==> src/rtl/core_pkg.sv <==
// Shared constants and state encoding for the core memory controller.
package core_pkg;

  localparam int unsigned CoreAddrW = 18;  // Avalon word address width
  localparam int unsigned WordW     = 36;  // memory word width
  localparam int unsigned SelW      = 4;   // memory select jumper width per port
  localparam int unsigned IlvMax    = 2;   // largest supported interleave log2

  typedef enum logic [2:0] {
    StIdle,
    StAck,
    StRd,
    StRs,
    StWwait,
    StWr,
    StDone,
    StStop
  } state_t;

  // Index width for a vector of n entries; never less than one bit.
  function automatic int unsigned idx_w(int unsigned n);
    return (n > 1) ? $clog2(n) : 1;
  endfunction

endpackage

==> src/rtl/core_mem_ctl_if.sv <==
// Memory bus bundle: one bit or one slice per port for every signal.
interface core_mem_ctl_if
#(
  parameter int unsigned NPORT = 4,
  parameter int unsigned MA_W  = 15
);
  import core_pkg::*;

  logic [NPORT-1:0]       rq_cyc;
  logic [NPORT-1:0]       rd_rq;
  logic [NPORT-1:0]       wr_rq;
  logic [NPORT-1:0]       wr_rs;
  logic [NPORT-1:0]       fmc_select;
  logic [NPORT*MA_W-1:0]  ma;
  logic [NPORT*SelW-1:0]  sel;
  logic [NPORT*WordW-1:0] mb_in;
  logic [NPORT-1:0]       addr_ack;
  logic [NPORT-1:0]       rd_rs;
  logic [NPORT*WordW-1:0] mb_out;

  // Processor side of the bus.
  modport master (
    output rq_cyc, rd_rq, wr_rq, wr_rs, fmc_select, ma, sel, mb_in,
    input  addr_ack, rd_rs, mb_out
  );

  // Memory side of the bus.
  modport slave (
    input  rq_cyc, rd_rq, wr_rq, wr_rs, fmc_select, ma, sel, mb_in,
    output addr_ack, rd_rs, mb_out
  );

endinterface

==> src/rtl/rr_arb.sv <==
// Rotating-priority arbiter: search begins at the entry after 'last'.
module rr_arb
#(
  parameter int unsigned N = 4,
  localparam int unsigned LW = (N > 1) ? $clog2(N) : 1
) (
  input  logic [N-1:0]  req,
  input  logic [LW-1:0] last,
  output logic [N-1:0]  grant,
  output logic          valid
);

  // First requester found walking upward from last+1, wrapping at N.
  always_comb begin
    grant = '0;
    valid = 1'b0;
    for (int unsigned off = 1; off <= N; off++) begin
      if (!valid && req[LW'((32'(last) + off) % N)]) begin
        grant[LW'((32'(last) + off) % N)] = 1'b1;
        valid = 1'b1;
      end
    end
  end

endmodule

==> src/rtl/core_mem_ctl.sv <==
// Multi-port core memory controller bridging the memory bus to an Avalon master.
module core_mem_ctl
  import core_pkg::*;
#(
  parameter int unsigned            NPORT   = 4,
  parameter int unsigned            MA_W    = 15,
  parameter logic [NPORT*SelW-1:0]  MEMSEL  = '0,
  parameter int unsigned            ILV     = 0,
  parameter int unsigned            ILV_SEL = 0,
  parameter int unsigned            WR_TMO  = 1023
) (
  input  logic                 clk,
  input  logic                 reset,
  core_mem_ctl_if.slave        membus,
  input  logic                 sw_single_step,
  input  logic                 sw_restart,
  output logic [CoreAddrW-1:0] m_address,
  output logic                 m_read,
  output logic                 m_write,
  output logic [WordW-1:0]     m_writedata,
  input  logic [WordW-1:0]     m_readdata,
  input  logic                 m_waitrequest,
  output logic                 busy
);

  localparam int unsigned    PW      = idx_w(NPORT);
  localparam int unsigned    TW      = $clog2(WR_TMO + 1);
  localparam logic [MA_W-1:0] IlvMask = MA_W'((1 << ILV) - 1);

  state_t                 state_q;
  logic [PW-1:0]          port_q;
  logic [PW-1:0]          last_q;
  logic [CoreAddrW-1:0]   addr_q;
  logic                   rd_q;
  logic                   wr_q;
  logic [WordW-1:0]       rdata_q;
  logic [WordW-1:0]       wdata_q;
  logic [TW-1:0]          tmo_q;
  logic                   ss_q;
  logic                   restart_q;
  logic [NPORT-1:0]       addr_ack_q;
  logic [NPORT-1:0]       rd_rs_q;
  logic                   m_read_q;
  logic                   m_write_q;

  logic [NPORT-1:0]       req;
  logic [NPORT-1:0]       grant;
  logic                   grant_valid;
  logic [PW-1:0]          grant_idx;
  logic [WordW*NPORT-1:0] mb_out_w;

  // A port is a candidate only if it targets this module's jumpers and bank.
  always_comb begin
    req = '0;
    for (int i = 0; i < NPORT; i++) begin
      req[i] = membus.rq_cyc[i] & ~membus.fmc_select[i]
             & (membus.sel[i*SelW +: SelW] == MEMSEL[i*SelW +: SelW])
             & ((membus.ma[i*MA_W +: MA_W] & IlvMask) == MA_W'(ILV_SEL));
    end
  end

  rr_arb #(
    .N (NPORT)
  ) u_arb (
    .req   (req),
    .last  (last_q),
    .grant (grant),
    .valid (grant_valid)
  );

  // One-hot grant to port index.
  always_comb begin
    grant_idx = '0;
    for (int i = 0; i < NPORT; i++) begin
      if (grant[i]) grant_idx = PW'(i);
    end
  end

  // Main cycle sequencer; every bus and Avalon output is a register here.
  always_ff @(posedge clk or negedge reset) begin
    if (!reset) begin
      state_q    <= StIdle;
      port_q     <= '0;
      last_q     <= PW'(NPORT - 1);
      addr_q     <= '0;
      rd_q       <= 1'b0;
      wr_q       <= 1'b0;
      rdata_q    <= '0;
      wdata_q    <= '0;
      tmo_q      <= '0;
      ss_q       <= 1'b0;
      restart_q  <= 1'b0;
      addr_ack_q <= '0;
      rd_rs_q    <= '0;
      m_read_q   <= 1'b0;
      m_write_q  <= 1'b0;
    end else begin
      restart_q <= sw_restart;
      unique case (state_q)
        StIdle: begin
          if (grant_valid) begin
            port_q     <= grant_idx;
            last_q     <= grant_idx;
            addr_q     <= CoreAddrW'(membus.ma[grant_idx*MA_W +: MA_W] >> ILV);
            rd_q       <= membus.rd_rq[grant_idx];
            wr_q       <= membus.wr_rq[grant_idx];
            addr_ack_q <= grant;
            state_q    <= StAck;
          end
        end
        StAck: begin
          addr_ack_q <= '0;
          if (sw_single_step) ss_q <= 1'b1;
          tmo_q <= '0;
          if (rd_q) begin
            m_read_q <= 1'b1;
            state_q  <= StRd;
          end else if (wr_q) begin
            state_q <= StWwait;
          end else begin
            state_q <= StDone;
          end
        end
        StRd: begin
          if (!m_waitrequest) begin
            rdata_q  <= m_readdata;
            m_read_q <= 1'b0;
            rd_rs_q  <= NPORT'(1) << port_q;
            state_q  <= StRs;
          end
        end
        StRs: begin
          rd_rs_q <= '0;
          state_q <= wr_q ? StWwait : StDone;
        end
        StWwait: begin
          // wr_rs is checked first so it wins in the expiry cycle.
          if (membus.wr_rs[port_q]) begin
            wdata_q   <= membus.mb_in[port_q*WordW +: WordW];
            m_write_q <= 1'b1;
            state_q   <= StWr;
          end else if (tmo_q == TW'(WR_TMO - 1)) begin
            state_q <= StDone;
          end else begin
            tmo_q <= tmo_q + 1'b1;
          end
        end
        StWr: begin
          if (!m_waitrequest) begin
            m_write_q <= 1'b0;
            state_q   <= StDone;
          end
        end
        StDone: begin
          state_q <= ss_q ? StStop : StIdle;
        end
        StStop: begin
          if (sw_restart && !restart_q) begin
            ss_q    <= 1'b0;
            state_q <= StIdle;
          end
        end
        default: state_q <= StIdle;
      endcase
    end
  end

  // Read data appears only on the granted port, only during the rd_rs pulse.
  always_comb begin
    mb_out_w = '0;
    for (int i = 0; i < NPORT; i++) begin
      if (rd_rs_q[i]) mb_out_w[i*WordW +: WordW] = rdata_q;
    end
  end

  assign membus.addr_ack = addr_ack_q;
  assign membus.rd_rs    = rd_rs_q;
  assign membus.mb_out   = mb_out_w;
  assign m_address       = addr_q;
  assign m_read          = m_read_q;
  assign m_write         = m_write_q;
  assign m_writedata     = wdata_q;
  assign busy            = (state_q != StIdle);

endmodule

==> src/flat_wrapper.sv <==
// flat-port wrapper written by rule: the top's interface ports become plain ports
module core_mem_ctl_flat import core_pkg::*;
#(
  parameter int unsigned            NPORT   = 4,
  parameter int unsigned            MA_W    = 15,
  parameter logic [NPORT*SelW-1:0]  MEMSEL  = '0,
  parameter int unsigned            ILV     = 0,
  parameter int unsigned            ILV_SEL = 0,
  parameter int unsigned            WR_TMO  = 1023
)
  (clk, reset, sw_single_step, sw_restart, m_address, m_read, m_write, m_writedata, m_readdata, m_waitrequest, busy, membus_rq_cyc, membus_rd_rq, membus_wr_rq, membus_wr_rs, membus_fmc_select, membus_ma, membus_sel, membus_mb_in, membus_addr_ack, membus_rd_rs, membus_mb_out);
  core_mem_ctl_if #(.NPORT(NPORT), .MA_W(MA_W)) membus_i ();
  input  logic clk;
  input  logic reset;
  input  logic sw_single_step;
  input  logic sw_restart;
  output logic [CoreAddrW-1:0] m_address;
  output logic m_read;
  output logic m_write;
  output logic [WordW-1:0] m_writedata;
  input  logic [WordW-1:0] m_readdata;
  input  logic m_waitrequest;
  output logic busy;
  input wire logic [$bits(membus_i.rq_cyc)-1:0] membus_rq_cyc;
  input wire logic [$bits(membus_i.rd_rq)-1:0] membus_rd_rq;
  input wire logic [$bits(membus_i.wr_rq)-1:0] membus_wr_rq;
  input wire logic [$bits(membus_i.wr_rs)-1:0] membus_wr_rs;
  input wire logic [$bits(membus_i.fmc_select)-1:0] membus_fmc_select;
  input wire logic [$bits(membus_i.ma)-1:0] membus_ma;
  input wire logic [$bits(membus_i.sel)-1:0] membus_sel;
  input wire logic [$bits(membus_i.mb_in)-1:0] membus_mb_in;
  output wire logic [$bits(membus_i.addr_ack)-1:0] membus_addr_ack;
  output wire logic [$bits(membus_i.rd_rs)-1:0] membus_rd_rs;
  output wire logic [$bits(membus_i.mb_out)-1:0] membus_mb_out;
  assign membus_i.rq_cyc = membus_rq_cyc;
  assign membus_i.rd_rq = membus_rd_rq;
  assign membus_i.wr_rq = membus_wr_rq;
  assign membus_i.wr_rs = membus_wr_rs;
  assign membus_i.fmc_select = membus_fmc_select;
  assign membus_i.ma = membus_ma;
  assign membus_i.sel = membus_sel;
  assign membus_i.mb_in = membus_mb_in;
  assign membus_addr_ack = membus_i.addr_ack;
  assign membus_rd_rs = membus_i.rd_rs;
  assign membus_mb_out = membus_i.mb_out;
  core_mem_ctl #(.NPORT(NPORT), .MA_W(MA_W), .MEMSEL(MEMSEL), .ILV(ILV), .ILV_SEL(ILV_SEL), .WR_TMO(WR_TMO)) u_core (.clk(clk), .reset(reset), .membus(membus_i), .sw_single_step(sw_single_step), .sw_restart(sw_restart), .m_address(m_address), .m_read(m_read), .m_write(m_write), .m_writedata(m_writedata), .m_readdata(m_readdata), .m_waitrequest(m_waitrequest), .busy(busy));
endmodule
==> config.mk <==
export PLATFORM = ihp-sg13g2
export DESIGN_NAME = core_mem_ctl_flat
export DESIGN_NICKNAME = d
export VERILOG_FILES = /design/src/rtl/core_pkg.sv /design/src/rtl/core_mem_ctl_if.sv /design/src/rtl/rr_arb.sv /design/src/rtl/core_mem_ctl.sv /design/src/flat_wrapper.sv
export SDC_FILE = /design/constraint.sdc
export NUM_CORES = 1
export LEC_CHECK = 0
export ABC_AREA = 1
export BUFFER_PORTS_ARGS = -buffer_cell sg13g2_buf_2
export CAP_MARGIN = 30
export CORE_MARGIN = 35
export CORE_UTILIZATION = 51
export CTS_CLUSTER_DIAMETER = 60
export DETAILED_ROUTE_END_ITERATION = 10
export HOLD_SLACK_MARGIN = 0.15
export PLACE_DENSITY = 0.89
export SLEW_MARGIN = 30
export SYNTH_ARGS = -nofsm -noshare
export SYNTH_HDL_FRONTEND = slang
export SYNTH_SLANG_ARGS = --single-unit
==> constraint.sdc <==
create_clock -name clk -period 2.6 [get_ports clk]
set_input_delay 0.26 -clock clk [delete_from_list [all_inputs] [get_ports clk]]
set_output_delay 0.26 -clock clk [all_outputs]
set_load 0.05 [all_outputs]
# After elaboration in Yosys (flattened, before gate mapping)
# Index checks and enable logic that the tools add are counted.
[word_totals]
ff_bits = 118
wordCells = 165
[op_classes]
mux = 62
n_reduce_logical = 34
shift = 3
n_bitwise = 16
addsub = 5
magnitude_cmp = 10
n_mul = 2
n_eq_ne = 18
[ops]
columns = ["operator", "count"]
rows = [
  ["2-to-1 mux 36 bit", 4],
  ["variable part select 144 x 9 -> 36 bit", 1],
  ["variable part select 60 x 7 -> 15 bit", 1],
  ["2-to-1 mux 3 bit", 8],
  ["2-to-1 mux 4 bit", 6],
  ["one-hot mux 3 bit (8 select lines)", 1],
  ["2-to-1 mux 1 bit", 21],
  ["2-to-1 mux 10 bit", 2],
  ["one-hot mux 10 bit (2 select lines)", 1],
  ["less-than comparator 2 x 3 -> 1 bit (second input constant)", 6],
  ["zero test 4 bit", 4],
  ["one-hot mux 4 bit (2 select lines)", 2],
  ["binary-select mux 1 bit (select 2 bit)", 7],
  ["equality test 3 bit (second input constant)", 4],
  ["multiplier 2 x 4 -> 6 bit (second input constant)", 2],
  ["bitwise OR 4 bit", 3],
  ["AND reduction 3 bit", 4],
  ["nonzero test 2 bit", 6],
  ["adder 10 x 1 -> 10 bit (second input constant)", 1],
  ["equality test 10 bit (second input constant)", 1],
  ["!= test 2 bit (second input constant)", 5],
  ["AND reduction 2 bit", 5],
  ["bitwise AND 1 bit", 8],
  ["demux 1 bit (select 2 bit)", 4],
  ["16 further kinds", 43],
]

# Depth between registers and ports, before layout
# Gate-level depths: netlist of run 1.
[depth]
depth_word = 20
ltp_mapped = 20
ltp_nobuf = 17

# Cells and area by module
# Synthesis of run 1 repeated with hierarchy kept, for this count alone.
[unflattened]
hier_cells = 1129
hier_area_um2 = 14492.5
[by_module_without_submodules]
columns = ["mod", "seq_area_each_um2", "cells_per_inst", "area_per_inst_um2", "instances"]
rows = [
  ["core_mem_ctl", 5780.7, 1049, 13801.2, 1],
  ["rr_arb", 0.0, 80, 691.3, 1],
]

# Worst setup path after synthesis of run 1
# OpenSTA, ideal clock, no wires.
[synth_path]
path_kind = "in2reg"
from = "input membus_sel[15]"
to = "register u_core.addr_q[12], in the netlist u_core.m_address[12]"
path_buffers = 2
t_required_ps = 2480
setup_slack_ps = 1069
arrival_ps = 1411
cell_stages = 17
setup_time_ps = 120
path_cell_list = "nor2_1 > nand3_1 > nand2_1 > nand2_1 > nand2_1 > nand2_1 > nand2_2 > nor2_1 > nor2b_1 > nand2_1 > nor2_2 > buf_8 > inv_8 > nor3_2 > buf_8 > nand2_2 > nand3_1"
[synth_via]
elab_chain_cells = 19
[synth_rtl]
columns = ["item", "line", "rtl"]
rows = [
  ["start, declared", "flat_wrapper.sv:30", "input wire logic [$bits(membus_i.sel)-1:0] membus_sel;"],
  ["zero test 4 bit (*)", "core_mem_ctl.sv:57", "& (membus.sel[i*SelW +: SelW] == MEMSEL[i*SelW +: SelW])"],
  ["bitwise AND 1 bit (*)", "core_mem_ctl.sv:57", ""],
  ["binary-select mux 1 bit (select 2 bit)", "rr_arb.sv:18", "if (!valid && req[LW'((32'(last) + off) % N)]) begin"],
  ["2-to-1 mux 1 bit (not written as such)", "rr_arb.sv:18", ""],
  ["2-to-1 mux 1 bit", "rr_arb.sv:18", ""],
  ["zero test 1 bit", "rr_arb.sv:18", ""],
  ["logical AND 1 bit", "rr_arb.sv:18", ""],
  ["2-to-1 mux 1 bit", "rr_arb.sv:18", ""],
  ["[2 not listed]", "-", ""],
  ["2-to-1 mux 1 bit", "rr_arb.sv:18", ""],
  ["zero test 1 bit", "rr_arb.sv:18", ""],
  ["logical AND 1 bit", "rr_arb.sv:18", ""],
  ["2-to-1 mux 4 bit", "rr_arb.sv:18", ""],
  ["2-to-1 mux 1 bit", "core_mem_ctl.sv:75", "if (grant[i]) grant_idx = PW'(i);"],
  ["2-to-1 mux 2 bit (2 in a row)", "core_mem_ctl.sv:75", ""],
  ["multiplier 2 x 4 -> 6 bit", "core_mem_ctl.sv:104", "addr_q <= CoreAddrW'(membus.ma[grant_idx*MA_W +: MA_W] >> ILV);"],
  ["variable part select 60 x 7 -> 15 bit", "core_mem_ctl.sv:104", ""],
  ["end signal, assigned", "core_mem_ctl.sv:104", ""],
  ["end, declared", "core_mem_ctl.sv:33", "logic [CoreAddrW-1:0] addr_q;"],
]
# Every way passes the cells marked *; elsewhere a longest branch is shown, timed or not. The select of a mux whose other input is x is not followed.
# A chain may end at the register's enable or synchronous reset.

# Worst setup path in the final report of run 1
[layout_path]
from = "register u_core.last_q[0]"
to = "register u_core.addr_q[8], in the netlist u_core.m_address[8]"
[layout_via]
elab_chain_cells = 18
[layout_rtl]
columns = ["item", "line", "rtl"]
rows = [
  ["start, declared", "core_mem_ctl.sv:32", "logic [PW-1:0] last_q;"],
  ["start signal, assigned", "core_mem_ctl.sv:84", "last_q <= PW'(NPORT - 1);"],
  ["start signal, assigned", "core_mem_ctl.sv:103", "last_q <= grant_idx;"],
  ["branches (longest 18 deep; another with less-than comparator 2 x 3 -> 1 bit)", "-", ""],
]
# Parallel ways; which one is timed is not known. The select of a mux whose other input is x is not followed.

==> impl_metrics.csv, run 1 <==
group,metric,value,unit
cells_and_area,final_cell_area,20600,sq um
clocking,cts_tree,"done",
critical_path,path_cells,"buf_1, nor2_2, nor2_2, inv_4, nand3_1, nand2_2, nor2_2, nand3_1, nor2_1, nor2_1, nand2_2, buf_1, buf_1, nand2_1, nand2_1, nand2_2, nand3_1",
floorplanning,start_util,53.0,%
run_status,status,"finished, violations left",
synthesis,netlist_top_cells_count,"258 x nand2_1, 177 x inv_1, 118 x dfrbpq_1",
placement,port_buffers,486,
route,ant_nets,0,
synthesis,avgSynthCellArea,13.4,sq um
sta,finalHoldViolCount,0,
route,drcViolationCount,0,
clocking,clock-sinks,118,
synthesis,syn_area,13900,sq um
placement,place_area,18300,sq um
synthesis,synth_seq_area_share,41.7,%
floorplanning,die-width,235,microns
route,wl_metal2,26300,microns
hold_path,min_to,"u_core.wr_q",
pwr,p_leak,552,nW
global_route,antenna_found_initial,0,
floorplanning,die_h,235,microns
global_route,grtUsageTotal,13.5,%
synthesis,synth_most_common_cell,"nand2_1",
sta,tightest_slew,0.404,ns
floorplanning,taps,0,
route,via_count,10000,
sta,drv_fanout,1,
synthesis,yosys.area.top_type,"dfrbpq_1",
route,post_drt_wl_per_cell,35.6,microns
sta,fin_crit,2.32,ns
hold_path,min_from,"membus_wr_rq[3]",
synthesis,synth_ff_type,"dfrbpq_1",
sta,min_period_over_period,89.1,%
sta,fmax,431,MHz
route,route.metal3.wl,28100,microns
clocking,clk_pin_slew,0.02,ns
critical_path,rrSetupSlack,0.28,ns
critical_path,worstSetupEndpointType,"flop",
critical_path,critical_path_class,"flop to flop",
synthesis,ys_types,35,
route,initialDrtViolationCount,768,
sta,relSlewSlack,83.9,%
synthesis,synth_area_leaders,"dfrbpq_1 42%, nand2_1 14%, inv_1 7.0%",
sta,whs,0.168,ns
clocking,root_buffer,"buf_8",
floorplanning,core,26100,sq um
clocking,insertion_delay,0.37,ns
critical_path,critPathLaunchType,"flop",
floorplanning,row_count,42,
critical_path,critPathSlowestCell,"dfrbpq_1",
sta,drv_slew,0,
clocking,clockBufferDepth,3,
placement,place.gp.congestion,0.660,
cells_and_area,n_antenna_cell,0,
critical_path,r2r-start,"u_core.last_q[0]",
critical_path,critPathLaunch,"u_core.last_q[0]",
critical_path,reg2reg_to,"u_core.m_address[8]",
pwr,vdd_ir_drop_max,0.00984,V
cells_and_area,num-nets-final,1933,
sta,finClkSkew,0.00973,ns
route,metal4_length,4740,microns
critical_path,required,2.85,ns
synthesis,yosys_warnings,1,
critical_path,arrival,2.56,ns
floorplanning,fp.dieArea,55200,sq um
placement,dp_hpwl,46000,microns
global_route,grt_pass1_wl,81200,microns
global_route,first_global_vias,9753,
route,via_per_inst,6.05,
cells_and_area,layout-area-overhead-vs-synth,48.4,%
route,drt_pass1_iterations,5,
synthesis,syn_inst,1034,
sta,rsz0062_at_grt,"no",
hold_path,hold_depth,4,
cells_and_area,drive_gt1_share,35.3,%
pwr,p_per_area,467,nW/um^2
critical_path,cp_max_fo,8,
run_status,violations,"max-fanout violations",
route,totalWireLength,59100,microns
sta,setup_viol,0,
critical_path,cp_slowest_stage_delay,0.30,ns
global_route,grt_max_degree,17,
clocking,htree_levels,5,
synthesis,synth_top_area_share,41.7,%
flow_run,cap_violations,0,
global_route,grt_overflow,0,
synthesis,ys_seq_elements,118,
critical_path,r2r_cells,17,
sta,setup_tns,0,ns
hold_path,hp-class,"primary input to flop",
clocking,numCtsBuffers,49,
floorplanning,ios,490,
==> logic make-up (layout without fill, tap and decap cells) <==
| kind of cell | count (synthesis) | count (layout) | share of synthesized area [%] |
|---|---|---|---|
| other cells | 1 | 3 | 0.0524 |
| simple gates | 452 | 452 | 27.2 |
| flops | 118 | 118 | 41.7 |
| compound gates | 176 | 176 | 13.5 |
| xor+xnor | 1 | 1 | 0.105 |
| mux | 36 | 36 | 4.71 |
| buf+inv | 250 | 874 | 12.7 |
==> power by group <==
part / internal, mW / switching, mW / total (mW)
clock: 1.83 / 0.728 / 2.56
sequential: 3.46 / 0.458 / 3.92
combinational: 1.06 / 2.06 / 3.12
==> metrics by stage <==
step | std cells | util, % | power [mW] | setup WS [ns]
global route | 1660 | 78.7 | 9.94 | 0.117
finish | 1660 | 78.7 | 9.60 | 0.282
detailed placement | 1560 | 70.1 | 6.87 | 0.357
CTS | 1659 | 78.6 | 9.50 | 0.344
global placement | 1560 | 70.1 | 6.80 | 0.536
floorplan | 1036 | - | 5.79 | 1.07
==> critical path, delay by kind of cell, from the launching register on <==
kind | cells | cell delay (ns)
flops | 1 | 0.30
simple gates | 13 | 1.25
buf+inv | 4 | 0.65
==> placed cells by master (no fill, tap or decap), types with 2 or more instances in the layout <==
| cell | instances |
|---|---|
| nand3_1 | 59 |
| buf_1 | 103 |
| nand4_1 | 2 |
| nand2_1 | 258 |
| buf_8 | 33 |
| nor4_1 | 2 |
| a22oi_1 | 74 |
| o21ai_1 | 15 |
| nand2b_1 | 10 |
| tielo | 3 |
| buf_16 | 16 |
| nand2b_2 | 10 |
| and2_1 | 4 |
| inv_4 | 3 |
| nor2_2 | 10 |
| nor3_1 | 13 |
| nor2_1 | 35 |
| dlygate4sd3_1 | 41 |
| mux2_1 | 36 |
| inv_2 | 3 |
| nand3b_1 | 18 |
| dfrbpq_1 | 118 |
| buf_2 | 486 |
| nor2b_1 | 7 |
| inv_1 | 187 |
| a21oi_1 | 48 |
| nand2_2 | 20 |
| a21o_1 | 39 |
==> layer usage <==
layer,vias up,share of wire [%],GRT usage (%)
Metal5,-,0.13,0.0440
Metal4,5,8.0,1.49
Metal3,666,47,22.6
Metal2,4730,44,30.7
Metal1,4638,-,-
==> sequential cells by signal, summed over array words and instances, names as in the netlist <==
name,count
u_core.rdata_q,36
u_core.m_read,1
u_core.m_write,1
u_core.membus.rd_rs,4
u_core.restart_q,1
u_core.wr_q,1
u_core.ss_q,1
u_core.tmo_q,10
u_core.rd_q,1
u_core.state_q,3
u_core.m_address,15
u_core.last_q,2
u_core.membus.addr_ack,4
u_core.m_writedata,36
u_core.port_q,2
==> worst max-delay path by stage <==
| stage | cells after the start | end | slack, ns |
|---|---|---|---|
| 3_5_place_dp | 17 | u_core.m_address[8] | 0.36 |
| 4_1_cts | 17 | u_core.m_address[8] | 0.34 |
| 6_report | 17 | u_core.m_address[8] | 0.28 |
| 5_1_grt | 15 | u_core.m_address[6] | 0.12 |
| 3_3_place_gp | 15 | u_core.m_address[10] | 0.54 |
| 2_1_floorplan | 17 | u_core.m_address[12] | 1.07 |
==> final cells by class <==
type | instances | area [sq um]
tie | 3 | 21.8
clock inverter | 10 | 54.4
timing repair buffer | 630 | 5830
multi-input combinational | 665 | 6310
fill | 1005 | 5580
sequential | 118 | 5780
inverter | 185 | 1070
clock buffer | 49 | 1500
==> repair_timing <==
item,CTS,global route
endpoints found under the hold margin,40,1
hold buffers,40,1
gates resized for setup,0,0
endpoints found under the setup margin,0,0
setup buffers,0,0
Power figures use the tool's default switching activity.
==> run 2: changes to the inputs <==
RECOVER_POWER = 50   (was not set)
==> run 2 against run 1 <==
  * The flow still finishes with violations (max-fanout violations)
  * Fmax fell by 0.14%
  * Non-clock buffer count did not move
  * Cell count did not move
  * Design area fell by 0.87%
  * Combinational power fell by 3%
  * Clock-buffer cell count did not move
  * Sequential cell count did not move
==> impl_metrics.csv, run 2 (synthesis gave the netlist of run 1 again) <==
group,metric,value,unit
run_status,status,"finished, violations left",
critical_path,cp_slowest_stage_delay,0.30,ns
critical_path,arrival,2.57,ns
clocking,insertion_delay,0.38,ns
critical_path,path_delay_family,"simple AND/OR/NAND/NOR gates",
sta,relSlewSlack,84.5,%
placement,dp_hpwl,46000,microns
pwr,p_switching,3.25,mW
critical_path,rrSetupSlack,0.28,ns
critical_path,critPathLaunch,"u_core.last_q[0]",
pwr,vdd_ir_drop_max,0.00984,V
floorplanning,core,26100,sq um
critical_path,crit_cells,17,
pwr,clockPowerShare,27.0,%
floorplanning,ios,490,
clocking,clk_pin_slew,0.02,ns
cells_and_area,n_antenna_cell,0,
cells_and_area,final_util,78.0,%
sta,setup_tns,0,ns
hold_path,hp-class,"primary input to flop",
sta,min_period_over_period,89.3,%
cells_and_area,layout-area-overhead-vs-synth,47.1,%
critical_path,endpoint,"u_core.m_address[8]",
cells_and_area,num-nets-final,1933,
clocking,root_buffer,"buf_8",
critical_path,worstSetupEndpointType,"flop",
sta,drv_fanout,1,
flow_run,cap_violations,0,
pwr,swShare,34.1,%
global_route,antenna_found_initial,0,
run_status,violations,"max-fanout violations",
route,drt_pass1_iterations,4,
floorplanning,taps,0,
pwr,p_per_area,466,nW/um^2
placement,place.gp.congestion,0.660,
critical_path,critPathLaunchType,"flop",
clocking,numCtsBuffers,49,
route,post_drt_wl_per_cell,35.6,microns
sta,setup_viol,0,
critical_path,required,2.84,ns
critical_path,critical_path_class,"flop to flop",
global_route,grtUsageTotal,13.5,%
critical_path,reg2reg_to,"u_core.m_address[8]",
global_route,grt_pass1_wl,81200,microns
critical_path,critPathSlowestCell,"dfrbpq_1",
global_route,first_global_vias,9753,
route,metal4_length,4460,microns
route,wl_metal2,26500,microns
route,top_layer,"Metal5",
floorplanning,fp.dieArea,55200,sq um
route,totalWireLength,59100,microns
clocking,cts_tree,"done",
pwr,combPwrFrac,31.9,%
cells_and_area,layout_common_cells,"387 x buf_2, 258 x nand2_1, 202 x buf_1",
sta,drv_slew,0,
critical_path,r2r-start,"u_core.last_q[0]",
sta,fmax,431,MHz
route,initialDrtViolationCount,657,
critical_path,crit_buf_inv,4,
route,ant_nets,0,
placement,port_buffers,486,
sta,rsz0062_at_grt,"no",
pwr,p_int,6.26,mW
critical_path,path_cells,"buf_1, nor2_2, nor2_2, inv_4, nand3_1, nand2_2, nor2_2, nand3_1, nor2_1, nor2_1, nand2_2, buf_1, buf_1, nand2_1, nand2_1, nand2_2, nand3_1",
route,via_per_inst,6.06,
global_route,grt_overflow,0,
critical_path,r2r_cells,17,
pwr,p_leak,548,nW
floorplanning,die-width,235,microns
pwr,p_seq_share,41.1,%
floorplanning,die_h,235,microns
clocking,clockBufferDepth,3,
cells_and_area,drive_gt1_share,29.3,%
floorplanning,start_util,53.0,%
sta,finalHoldViolCount,0,
sta,finClkSkew,0.0124,ns
cells_and_area,final_common_cell,"buf_2",
global_route,grt_max_degree,17,
clocking,htree_levels,5,
route,drcViolationCount,0,
clocking,cts_setup_buffers,0,
route,route.metal3.wl,28100,microns
critical_path,cp_max_fo,8,
sta,tightest_slew,0.389,ns
sta,fin_crit,2.32,ns
clocking,clock-sinks,118,
floorplanning,row_count,42,
route,via_count,10100,
-- run 2: cell types whose count changed in the layout (fill, tap and decap cells not counted) --
cell | before | now
buf_1 | 103 | 202
buf_2 | 486 | 387
-- run 2: metal layers --
metal,up-vias,global-route usage (%)
Metal5,-,0.0440
Metal4,8,1.49
Metal3,618,22.6
Metal2,4794,30.7
Metal1,4642,-
-- run 2: cell type report --
| class | instances | area, sq um |
|---|---|---|
| clock buffer | 49 | 1500 |
| clock inverter | 10 | 54.4 |
| fill | 1066 | 5760 |
| inverter | 185 | 1070 |
| multi-input combinational | 665 | 6310 |
| sequential | 118 | 5780 |
| tie | 3 | 21.8 |
| timing repair buffer | 630 | 5650 |
-- run 2: worst min-delay path by stage --
| stage | cells after the start | end | from | slack, ns |
|---|---|---|---|---|
| floorplan | 2 | u_core.tmo_q[5] | u_core.tmo_q[5] | 0.26 |
| global placement | 2 | u_core.tmo_q[5] | u_core.tmo_q[5] | 0.27 |
| detailed placement | 2 | u_core.m_read | u_core.m_read | 0.28 |
| CTS | 5 | u_core.m_address[3] | membus_ma[18] | 0.15 |
| global route | 4 | u_core.m_address[3] | membus_ma[48] | 0.15 |
| finish | 4 | u_core.wr_q | membus_wr_rq[3] | 0.17 |
-- run 2: power groups by stage --
| stage | registers (mW) | clock network [mW] | logic [mW] |
|---|---|---|---|
| global route | 3.98 | 2.66 | 3.21 |
| floorplan | 4.30 | 0 | 1.48 |
| detailed placement | 3.88 | 0 | 2.99 |
| finish | 3.91 | 2.56 | 3.03 |
| CTS | 3.88 | 2.56 | 3.05 |
| global placement | 3.86 | 0 | 2.94 |
-- run 2: repair_timing --
item,in CTS,in global routing
resized for setup,0,0
hold buffers,40,1
endpoints found under the hold margin,40,1
-- run 2: worst register-to-register path, stage by stage, from the launching register on --
cell and delay [ns]:
dfrbpq_1 0.30, buf_1 0.22, nor2_2 0.09, nor2_2 0.13
inv_4 0.05, nand3_1 0.07, nand2_2 0.08, nor2_2 0.13
nand3_1 0.19, nor2_1 0.09, nor2_1 0.14, nand2_2 0.08
buf_1 0.15, buf_1 0.23, nand2_1 0.10, nand2_1 0.08
nand2_2 0.06, nand3_1 0.04
-- run 2: stage by stage --
step	total power, mW	worst slack (ns)	instance area (sq um)	instances	hold WS (ns)
after floorplan	5.79	1.07	13900	1036	0.262
after global placement	6.80	0.536	18300	1560	0.275
after detailed placement	6.87	0.357	18300	1560	0.282
after CTS	9.50	0.344	20500	1659	0.150
after global routing	9.85	0.117	20400	1660	0.152
final	9.51	0.279	20400	1660	0.167
==> run 3: changes to the inputs <==
CTS_BUF_LIST = sg13g2_buf_8   (was not set)
==> run 3 against run 2 <==
  * Fmax is 0.67% higher
  * Total power decreased by 6.4%
  * Sequential share of layout area grew 0.83 points
  * The run still ends with max-fanout violations unresolved
  * Register-to-register slack gained 0.02 ns
==> impl_metrics.csv, run 3 (synthesis gave the netlist of run 1 again) <==
group,metric,value,unit
run_status,status,"finished, violations left",
run_status,violations,"max-fanout violations",
critical_path,critPathSlowestCell,"dfrbpq_1",
sta,tightest_slew,0.417,ns
route,ant_nets,0,
floorplanning,start_util,53.0,%
hold_path,min_to,"u_core.rdata_q[30]",
route,drt_pass1_iterations,5,
cells_and_area,layout_common_cells,"385 x buf_2, 258 x nand2_1, 204 x buf_1",
route,totalWireLength,56200,microns
pwr,p_leak,560,nW
placement,port_buffers,486,
sta,min_period_over_period,88.7,%
global_route,antenna_found_initial,0,
hold_path,hold_depth,2,
sta,finClkSkew,0.00822,ns
clocking,root_buffer,"buf_8",
clocking,holdBufCountCts,21,
sta,fmax,434,MHz
global_route,grt_overflow,0,
global_route,grtUsageTotal,12.6,%
critical_path,reg2reg_to,"u_core.m_address[8]",
clocking,clk_pin_slew,0.02,ns
cells_and_area,final_common_cell,"buf_2",
global_route,grt_pass1_wl,76200,microns
cells_and_area,final_util,75.8,%
clocking,cts_tree,"done",
critical_path,required,2.78,ns
cells_and_area,drive_gt1_share,29.5,%
cells_and_area,fill_cells,1147,
critical_path,critical_path_class,"flop to flop",
critical_path,r2r_cells,17,
cells_and_area,layout-area-overhead-vs-synth,42.9,%
pwr,vdd_ir_drop_max,0.00943,V
placement,place.gp.congestion,0.660,
sta,drv_fanout,1,
pwr,clockPowerShare,22.8,%
pwr,p_int,5.80,mW
floorplanning,core,26100,sq um
floorplanning,ios,490,
floorplanning,row_count,42,
clocking,clock-sinks,118,
clocking,numCtsBuffers,49,
hold_path,min_from,"m_readdata[30]",
sta,setup_viol,0,
pwr,combPwrFrac,33.5,%
critical_path,worstSetupEndpointType,"flop",
critical_path,critPathLaunchType,"flop",
critical_path,r2r-start,"u_core.last_q[0]",
sta,finalHoldViolCount,0,
clocking,cts_setup_buffers,0,
sta,relSlewSlack,83.4,%
pwr,p_per_area,450,nW/um^2
clocking,insertion_delay,0.30,ns
sta,drv_slew,0,
critical_path,arrival,2.48,ns
sta,setup_tns,0,ns
clocking,postCtsResizedCells,0,
flow_run,cap_violations,0,
route,via_per_inst,5.91,
clocking,clockBufferDepth,3,
placement,dp_hpwl,46000,microns
critical_path,cp_slowest_stage_delay,0.30,ns
critical_path,rrSetupSlack,0.29,ns
pwr,p_seq_share,43.7,%
floorplanning,fp.dieArea,55200,sq um
sta,rsz0062_at_grt,"no",
sta,fin_crit,2.31,ns
route,post_drt_wl_per_cell,34.2,microns
clocking,htree_levels,5,
global_route,grt_max_degree,17,
route,initialDrtViolationCount,596,
critical_path,path_cells,"buf_1, nor2_2, nor2_2, inv_4, nand3_1, nand2_2, nor2_2, nand3_1, nor2_1, nor2_1, nand2_2, buf_1, buf_1, nand2_1, nand2_1, nand2_2, nand3_1",
global_route,first_global_vias,9408,
cells_and_area,num-nets-final,1919,
floorplanning,taps,0,
route,drcViolationCount,0,
route,via_count,9733,
pwr,p_switching,3.10,mW
floorplanning,die_h,235,microns
pwr,swShare,34.8,%
floorplanning,die-width,235,microns
critical_path,cp_max_fo,8,
cells_and_area,n_antenna_cell,0,
hold_path,hp-class,"primary input to flop",
[run 3: changes by cell type in the layout (fill, tap and decap cells not counted)]
cell           change
buf_1              +2
buf_16            -16
buf_2              -2
buf_8             +16
dlygate4sd3_1     -14
[run 3: area by class of cell]
cell class / instances / area [sq um] / share of cell area (%)
inverters: 185 / 1070 / 5.41
repair buffers: 616 / 5410 / 27.3
clock buffers: 49 / 1160 / 5.84
multi-input cells: 665 / 6310 / 31.8
flip-flops and latches: 118 / 5780 / 29.2
tie cells: 3 / 21.8 / 0.110
clock inverters: 10 / 54.4 / 0.275
[run 3: metal layers]
layer   GRT usage (%)  vias up  wire length (microns)
Metal1              -     4606                      -
Metal2           28.4     4601                  25600
Metal3           22.2      516                  27500
Metal4          0.545       10                   3090
Metal5              0        -                    107
[run 3: worst max-delay path by stage]
| stage | from | to | slack [ns] |
|---|---|---|---|
| 2_1_floorplan | membus_sel[15] | u_core.m_address[12] | 1.07 |
| 3_3_place_gp | u_core.last_q[0] | u_core.m_address[10] | 0.54 |
| 3_5_place_dp | u_core.last_q[0] | u_core.m_address[8] | 0.36 |
| 4_1_cts | u_core.last_q[0] | u_core.m_address[8] | 0.35 |
| 5_1_grt | u_core.last_q[0] | u_core.m_address[6] | 0.12 |
| 6_report | u_core.last_q[0] | u_core.m_address[8] | 0.29 |
[run 3: power by group through the flow]
stage	Clock, mW	Sequential, mW	Combinational, mW
4_1_cts	2.03	3.88	3.02
3_3_place_gp	0	3.86	2.94
5_1_grt	2.12	3.95	3.17
2_1_floorplan	0	4.30	1.48
3_5_place_dp	0	3.88	2.99
6_report	2.03	3.89	2.98
[run 3: stage by stage]
stage               cell area [sq um]  hold slack, ns  total power, mW  cells  worst slack, ns
floorplan                       13900           0.262             5.79   1036             1.07
global placement                18300           0.275             6.80   1560            0.536
detailed placement              18300           0.282             6.87   1560            0.357
CTS                             19900           0.150             8.93   1640            0.353
global route                    19800           0.150             9.25   1646            0.121
finish                          19800           0.163             8.90   1646            0.294
[run 3: worst max-delay path, delay by kind of cell, from the launching register on]
| family | cells | cell delay, ns |
|---|---|---|
| buf+inv | 4 | 0.66 |
| flops | 1 | 0.30 |
| simple gates | 13 | 1.23 |
